**config.mk**
```make
export PLATFORM = asap7
export DESIGN_NAME = param_step_counter_flat
export DESIGN_NICKNAME = d
export VERILOG_FILES = /design/src/rtl/param_step_counter_pkg.sv /design/src/rtl/param_step_counter_if.sv /design/src/rtl/param_step_counter_tick_gen.sv /design/src/rtl/param_step_counter.sv /design/src/flat_wrapper.sv
export SDC_FILE = /design/constraint.sdc
export NUM_CORES = 1
export LEC_CHECK = 0
export BUFFER_PORTS_ARGS = -buffer_cell BUFx2_ASAP7_75t_R
export CORE_MARGIN = 1
export CORE_UTILIZATION = 30
export CORNER = TC
export CTS_CLUSTER_DIAMETER = 30
export DETAILED_ROUTE_END_ITERATION = 8
export PLACE_DENSITY_LB_ADDON = 0.05
export SYNTH_ARGS = -nofsm -noshare
export SYNTH_HDL_FRONTEND = slang
export SYNTH_HIERARCHICAL = 1
export SYNTH_MINIMUM_KEEP_SIZE = 0
export SYNTH_SLANG_ARGS = --single-unit
```
**constraint.sdc**
```tcl
# times in ps, capacitances in fF
create_clock -name clk -period 345 [get_ports clk]
set_input_delay 69 -clock clk [delete_from_list [all_inputs] [get_ports clk]]
set_output_delay 69 -clock clk [all_outputs]
set_load 5 [all_outputs]
```
**src/rtl/param_step_counter_pkg.sv**
```systemverilog
// Shared definitions for the step counter: mode encodings and the prescaler
// width helper.
package counter_pkg;

  typedef enum logic [1:0] {
    MODE_HOLD = 2'b00,
    MODE_UP1  = 2'b01,
    MODE_UPS  = 2'b10,
    MODE_DNS  = 2'b11
  } mode_e;

  // Bits needed to hold the values 0..value-1; returns 0 for value <= 1.
  function automatic int clog2(input int value);
    int w;
    w = 0;
    for (int i = 0; i < 31; i++) begin
      if ((32'd1 << i) < value) w = i + 1;
    end
    return w;
  endfunction

endpackage

```
**src/rtl/param_step_counter_if.sv**
```systemverilog
// Control and status bundle of the step counter; master drives the controls,
// slave (the counter) returns the count, terminal-count and tick.
interface param_step_counter_if #(
  parameter int WIDTH = 4
);
  logic             en;
  logic             sync_clr;
  logic [1:0]       sel;
  logic             load;
  logic [WIDTH-1:0] load_val;
  logic [WIDTH-1:0] Q;
  logic             tc;
  logic             tick;

  modport master (
    output en, sync_clr, sel, load, load_val,
    input  Q, tc, tick
  );

  modport slave (
    input  en, sync_clr, sel, load, load_val,
    output Q, tc, tick
  );
endinterface

```
**src/rtl/param_step_counter_tick_gen.sv**
```systemverilog
// Tick prescaler: counts 0..DIV-1 while enabled and emits a registered
// one-cycle tick on each wrap. Disabled cycles freeze both phase and tick.
module tick_gen
  import counter_pkg::*;
#(
  parameter int DIV = 50_000_000
) (
  input  logic clk,
  input  logic Clear_n,
  input  logic clr,
  input  logic en,
  output logic tick
);

  localparam int              PW   = (clog2(DIV) < 1) ? 1 : clog2(DIV);
  localparam logic [PW-1:0]   LAST = PW'(DIV - 1);

  logic [PW-1:0] pre;

  // NOTE: sequential state uses non-blocking (<=) so every register samples
  // pre-edge values, independent of the order of statements or processes.
  always_ff @(posedge clk or negedge Clear_n) begin
    if (!Clear_n) begin
      pre  <= '0;
      tick <= 1'b0;
    end else if (clr) begin
      pre  <= '0;
      tick <= 1'b0;
    end else if (en) begin
      if (pre == LAST) begin
        pre  <= '0;
        tick <= 1'b1;
      end else begin
        pre  <= pre + 1'b1;
        tick <= 1'b0;
      end
    end
  end

endmodule

```
**src/rtl/param_step_counter.sv**
```systemverilog
// Up/down step counter advanced by an internal prescaler tick, with
// synchronous clear, parallel load, and wrap or saturate on overflow.
module param_step_counter
  import counter_pkg::*;
#(
  parameter int WIDTH = 4,
  parameter int DIV   = 50_000_000,
  parameter int STEP  = 2,
  parameter int WRAP  = 1
) (
  input logic                clk,
  input logic                Clear_n,
  param_step_counter_if.slave bus
);

  localparam logic [WIDTH:0] MAX_Q  = {1'b0, {WIDTH{1'b1}}};
  localparam logic [WIDTH:0] STEP_X = (WIDTH + 1)'(STEP);
  localparam logic [WIDTH:0] ONE_X  = (WIDTH + 1)'(1);

  logic             tick;
  logic             count;
  mode_e            mode;
  logic [WIDTH-1:0] q;
  logic             tc;
  logic [WIDTH:0]   q_ext;
  logic [WIDTH:0]   k;
  logic [WIDTH:0]   sum;
  logic [WIDTH-1:0] diff;
  logic [WIDTH-1:0] q_next;
  logic             tc_next;

  tick_gen #(.DIV(DIV)) u_tick_gen (
    .clk     (clk),
    .Clear_n (Clear_n),
    .clr     (bus.sync_clr),
    .en      (bus.en),
    .tick    (tick)
  );

  // A tick held through an en=0 stretch is spent only once en returns.
  assign count = bus.en & tick;
  assign mode  = mode_e'(bus.sel);
  assign q_ext = {1'b0, q};

  // NOTE: every variable written here gets a default first, so no path can
  // leave one unassigned and infer a latch.
  always_comb begin
    k       = (mode == MODE_UP1) ? ONE_X : STEP_X;
    sum     = '0;
    diff    = '0;
    q_next  = q;
    tc_next = 1'b0;
    unique case (mode)
      MODE_HOLD: ;
      MODE_UP1, MODE_UPS: begin
        sum = q_ext + k;
        if (sum > MAX_Q) begin
          tc_next = 1'b1;
          q_next  = (WRAP != 0) ? sum[WIDTH-1:0] : MAX_Q[WIDTH-1:0];
        end else begin
          q_next  = sum[WIDTH-1:0];
        end
      end
      MODE_DNS: begin
        // Modulo-2**WIDTH difference is already the wrapped result.
        diff = q - k[WIDTH-1:0];
        if (q_ext < k) begin
          tc_next = 1'b1;
          q_next  = (WRAP != 0) ? diff : '0;
        end else begin
          q_next  = diff;
        end
      end
    endcase
  end

  always_ff @(posedge clk or negedge Clear_n) begin
    if (!Clear_n) begin
      q  <= '0;
      tc <= 1'b0;
    end else if (bus.sync_clr) begin
      q  <= '0;
      tc <= 1'b0;
    end else if (bus.load) begin
      q  <= bus.load_val;
      tc <= 1'b0;
    end else if (count) begin
      q  <= q_next;
      tc <= tc_next;
    end else begin
      tc <= 1'b0;
    end
  end

  assign bus.Q    = q;
  assign bus.tc   = tc;
  assign bus.tick = tick;

endmodule

```
**src/flat_wrapper.sv**
```systemverilog
// flat-port wrapper written by rule: the top's interface ports become plain ports
module param_step_counter_flat import counter_pkg::*;
#(
  parameter int WIDTH = 4,
  parameter int DIV   = 50_000_000,
  parameter int STEP  = 2,
  parameter int WRAP  = 1
)
  (clk, Clear_n, bus_en, bus_sync_clr, bus_sel, bus_load, bus_load_val, bus_Q, bus_tc, bus_tick);
  param_step_counter_if #(.WIDTH(WIDTH)) bus_i ();
  input logic clk;
  input logic Clear_n;
  input wire logic [$bits(bus_i.en)-1:0] bus_en;
  input wire logic [$bits(bus_i.sync_clr)-1:0] bus_sync_clr;
  input wire logic [$bits(bus_i.sel)-1:0] bus_sel;
  input wire logic [$bits(bus_i.load)-1:0] bus_load;
  input wire logic [$bits(bus_i.load_val)-1:0] bus_load_val;
  output wire logic [$bits(bus_i.Q)-1:0] bus_Q;
  output wire logic [$bits(bus_i.tc)-1:0] bus_tc;
  output wire logic [$bits(bus_i.tick)-1:0] bus_tick;
  assign bus_i.en = bus_en;
  assign bus_i.sync_clr = bus_sync_clr;
  assign bus_i.sel = bus_sel;
  assign bus_i.load = bus_load;
  assign bus_i.load_val = bus_load_val;
  assign bus_Q = bus_i.Q;
  assign bus_tc = bus_i.tc;
  assign bus_tick = bus_i.tick;
  param_step_counter #(.WIDTH(WIDTH), .DIV(DIV), .STEP(STEP), .WRAP(WRAP)) u_core (.clk(clk), .Clear_n(Clear_n), .bus(bus_i));
endmodule
```
======== Yosys cells after proc, flatten, opt, wreduce, memory -nomap -nowiden ========
Index checks and enable logic that the tools add are counted.
operators by class
  reduce and logical (&&, ||, !) cells .... 5
  bitwise logic cells ..................... 1
  mux-type cells .......................... 17
  shifts and indexed selects .............. 0
  divide/modulo/power cells ............... 0
  $add $sub $neg .......................... 3
  multiply operators ...................... 0
  equality and inequality tests ........... 4
  magnitude comparators ................... 2
operators with widths
  kind                                                 count
  2-to-1 mux 26 bit                                    3
  adder 26 x 1 -> 26 bit, second input constant        1
  equality test 26 bit, second input constant          1
  2-to-1 mux 4 bit                                     3
  2-to-1 mux 1 bit                                     8
  case mux 4 bit (2 select lines)                      1
  adder 4 x 5 -> 5 bit                                 1
  > comparator 5 x 4 -> 1 bit, second input constant   1
  less-than comparator 4 x 5 -> 1 bit                  1
  equality test 2 bit, second input constant           2
  nonzero test 4 bit                                   1
  subtractor 4 bit                                     1
  nonzero test 3 bit                                   1
  equality test 2 x 1 -> 1 bit, second input constant  1
  2-to-1 mux 2 bit                                     1
  case mux 1 bit (2 select lines)                      1
  AND reduction 2 bit                                  1
  nonzero test 2 bit                                   1
  OR reduction 2 bit                                   1
  bitwise AND 1 bit                                    1
storage, ports and cells
  memories kept ........................... 0
  latch bits .............................. 0
  output and inout bits ................... 6
  memory bits (read-only) ................. 0
  RAM bits ................................ 0
  flip-flop bits (word level) ............. 32
  input bits .............................. 11
  word-level logic and storage cells ...... 36

======== Depth between registers and ports, before layout ========
  depth after elaboration ................. 9
  gate-level depth with buffers ........... 6
  mapped depth without buffers ............ 5

======== Hierarchy ========
The synthesis kept the hierarchy.
by module, submodules not included
  module              area an instance (µm²)  cells each  seq. area each (µm²)  instances
  tick_gen            24.319                  164         10.235                1
  param_step_counter  5.817                   49          1.895                 1

======== Worst setup path after synthesis ========
No wires, ideal clock.
  path type ............................... register to register
  start ................................... reg u_core.u_tick_gen.pre[0]
  end ..................................... reg u_core.u_tick_gen.pre[24]
  stages on the path, launching flop included .. 6
  clock period less this slack ............ 282.2 ps
  library setup time ...................... 24.3 ps
  path buffers ............................ 1
  path slack .............................. 62.8 ps
  required time ........................... 320.7 ps
  arrival ................................. 257.9 ps
  cells stage by stage .................... DFFASRHQNx1 > OR5x1 > BUFx6f > OR4x1 > OR5x1 > OAI21x1
on the way
  word-level cells in the longest chain between the ends .. 4
  elaborated cells between the ends (all ways) .. 5
  those cells by class .................... add/sub (1); eq/ne (1); mux (3)
RTL lines
  what                                                            line                                                                  text
  from (decl)                                                     param_step_counter_tick_gen.sv:18                                     logic [PW-1:0] pre;
  from (signal assigned)                                          param_step_counter_tick_gen.sv:34                                     pre <= pre + 1'b1;
  adder 26 x 1 -> 26 bit or equality test 26 bit (tied branches)  param_step_counter_tick_gen.sv:34, param_step_counter_tick_gen.sv:30
  2-to-1 mux 26 bit (*)                                           param_step_counter_tick_gen.sv:30                                     if (pre == LAST) begin
  2-to-1 mux 26 bit (*)                                           param_step_counter_tick_gen.sv:29                                     end else if (en) begin
  2-to-1 mux 26 bit (*)                                           param_step_counter_tick_gen.sv:26                                     end else if (clr) begin
Every way passes the cells marked *; elsewhere a longest branch is shown, timed or not. The select of a mux whose other input is x is not followed.
A chain may end at the register's enable or synchronous reset.

======== Final worst setup path ========
  start ................................... reg u_core.u_tick_gen.pre[1]
  end ..................................... reg u_core.u_tick_gen.pre[19]
Same word-level chain as after synthesis.

==> metrics <==
status finished clean; latest clock arrival within the worst-skew pair 53 ps; headroom to the max-slew limit around 54%; largest net degree at the start of global routing 33; std cell rows 36; TritonCTS clock tree built; data required time of the worst path around 380 ps; Yosys top cell by area DFFASRHQNx1; clock buffer count from CTS 5; M4 wire len about 17 um; Final setup viols 0; Tmin final ~320 ps; starting density of the core a little under a third; gr usage total roughly 5.5%; # IOs 17; Pleak 24.0 nW; crit path max fanout 10; Clock Tree Root BUFx2; DRT M2 WL ~290 um; PortBufs 16; hold-fix buffers at CTS 0; critical path type reg2reg; Hold Vio Cnt, Final 0; Ys Warns 34; die width 12.0 um; total power draw 0.163 mW; Syn Area/Cell roughly 0.14 um^2; crit path buf inv count 0; Max-Cap Viols 0; post-synth top area share between 40% and 50%; pwr dens roughly 4600 mW/mm^2; Setup TNS 0 ps; total vias in the final route roughly 2200; first-pass GRT wire length 1040 um; Die Y-Extent around 12 um; Fmax between 3 and 4 GHz; Clk pwr share 43.1%; crit path launch type register; Post-Route Skew 5.84 ps; count of cell types in the netlist 29; detailed placer's ending HPWL 461 um; Async SR Flop Fraction 100%; post-synthesis cell area between 30 and 40 um^2; M3 wire length around 300 um; max incr delay on CP roughly 86 ps; TritonRoute pass-1 iters 3; DP Worst Slack 35.9 ps; vias per inst around 6.4; synth top area cells DFFASRHQNx1 40%, OR3x1 6.4%, OAI21x1 5.8%; first-iteration detailed-routing DRC count 55; P&R area growth vs syn 17.5%; htree depth 2; Final nets 277; Crit-path slowest cell OR5x1; GRT Residual Overflow 0; WL/cell around 1.9 um; Int Pwr 0.104 mW; Max VDD drop between 1.5 and 2 mV; Critical Path End Type register; Net Switching between 0.05 and 0.06 mW; RePlAce Congestion 0.506; share of cells above drive strength 1 between 20% and 30%; fin cells between 300 and 400; clk buf depth 2; vias in the first global route between 2000 and 2500; Tcrit/Tclk final roughly nine tenths; HP Class in2reg; final hold slack ~33 ps; unrepaired setup endpoints after global routing no; ANT cells 0; Arrival @ worst endpoint around 350 ps; post-layout worst setup margin 29.6 ps; FF+latch count, synth 32; # resized after CTS 0; setup bufs post-CTS 0; Tightest Pin Transition roughly 150 ps; Clock Sinks 32; sequential area share after synthesis 40.3%; Post-synth top flop DFFASRHQNx1; Flop pwr share between 40% and 50%; most used cell, CP OR5x1; post-synthesis cell count 213; Comb power frac approximately 16%; Slew Viols, Final 0; most frequent cells in the layout 32 x DFFASRHQNx1, 32 x TIEHIx1, 22 x BUFx2, 22 x OR3x1, 18 x INVx1; Switching Share 36.5%; CORE AREA slightly below 100 um^2; placed insts about 330; DRC viols 0; drt total wl between 600 and 700 um; Die ar. about 140 um^2; crit-path cells OR5x1, OR5x1, OAI21x1, AND3x2; Routed Antenna Nets 0; clock slew at reported path FFs around 34 ps; crit-path leading delay family simple AND/OR/NAND/NOR gates
-- final cells by class --
type                    count  area, um^2
fillers                   550        61.7
multi-input cells         153        16.4
flip-flops and latches     32        12.1
well taps                  72        2.10
repair buffers             24        1.87
tie cells                  32        1.40
inverters                  18       0.787
clock buffers               7       0.642
clock inverters             1      0.0729
-- kinds of logic after synthesis --
logic type / Yosys count / share of synthesized area, %
xor+xnor: 7 / 3.73
flops: 32 / 40.3
simple gates: 114 / 36.9
buf+inv: 26 / 5.03
compound gates: 32 / 13.8
other cells: 2 / 0.290
-- path summary, 6_finish.rpt --
kind / start / to / slack (ps) / cells after the start
max reg2reg: u_core/u_tick_gen/pre[1] / u_core/u_tick_gen/pre[19] / 30 / 4
min: bus_sync_clr / u_core/u_tick_gen/tick / 33 / 2
min reg2reg: u_core/u_tick_gen/tick / u_core/u_tick_gen/tick / 72 / 2
max: u_core/u_tick_gen/pre[1] / u_core/u_tick_gen/pre[19] / 30 / 4
min in group asynchronous: Clear_n / u_core/u_tick_gen/pre[20] / 40 / 1
max in group asynchronous: Clear_n / u_core/bus.Q[0] / 276 / 1
-- metal layers --
layer	vias up	track usage [%]	share of wire [%]
M5	0	1.66	3.2
M1	851	-	-
M2	1264	13.0	46
M7	-	0	0
M3	46	10.7	47
M6	0	0	0
M4	18	1.30	2.7
-- through the flow --
step | utilization, % | cell area (um^2)
6_report | 36.5 | 35.4
5_1_grt | 36.5 | 35.4
4_1_cts | 36.5 | 35.4
3_5_place_dp | 35.7 | 34.7
3_3_place_gp | 35.7 | 34.7
2_1_floorplan | - | 31.4
-- power groups by stage --
stage               clock network, mW  logic (mW)  registers, mW
floorplan                           0      0.0172         0.0685
CTS                            0.0725      0.0267         0.0664
global placement                    0      0.0268         0.0687
finish                         0.0703      0.0265         0.0664
detailed placement                  0      0.0267         0.0686
global route                   0.0748      0.0284         0.0666
-- flip-flops by register name, indices dropped and copies added (netlist names) --
signal and flops:
u_core/u_tick_gen/pre 26, u_core/bus.Q 4, u_core/bus.tc 1, u_core/u_tick_gen/tick 1
-- Yosys cell counts, types with 6 or more instances --
library cell	number
INVx1	18
OR3x1	22
OR2x2	13
OR5x1	11
OR4x1	15
AND2x2	9
NAND2x1	6
NOR2x1	7
OAI21x1	15
BUFx2	6
AND3x1	17
XOR2x2	7
DFFASRHQNx1	32
-- worst register-to-register path, stage by stage (launching register included) --
cell and delay, ps:
DFFASRHQNx1 78, OR5x1 75, OR5x1 87, OAI21x1 27, AND3x2 31
Note: power is estimated with default switching activity, not from simulation.
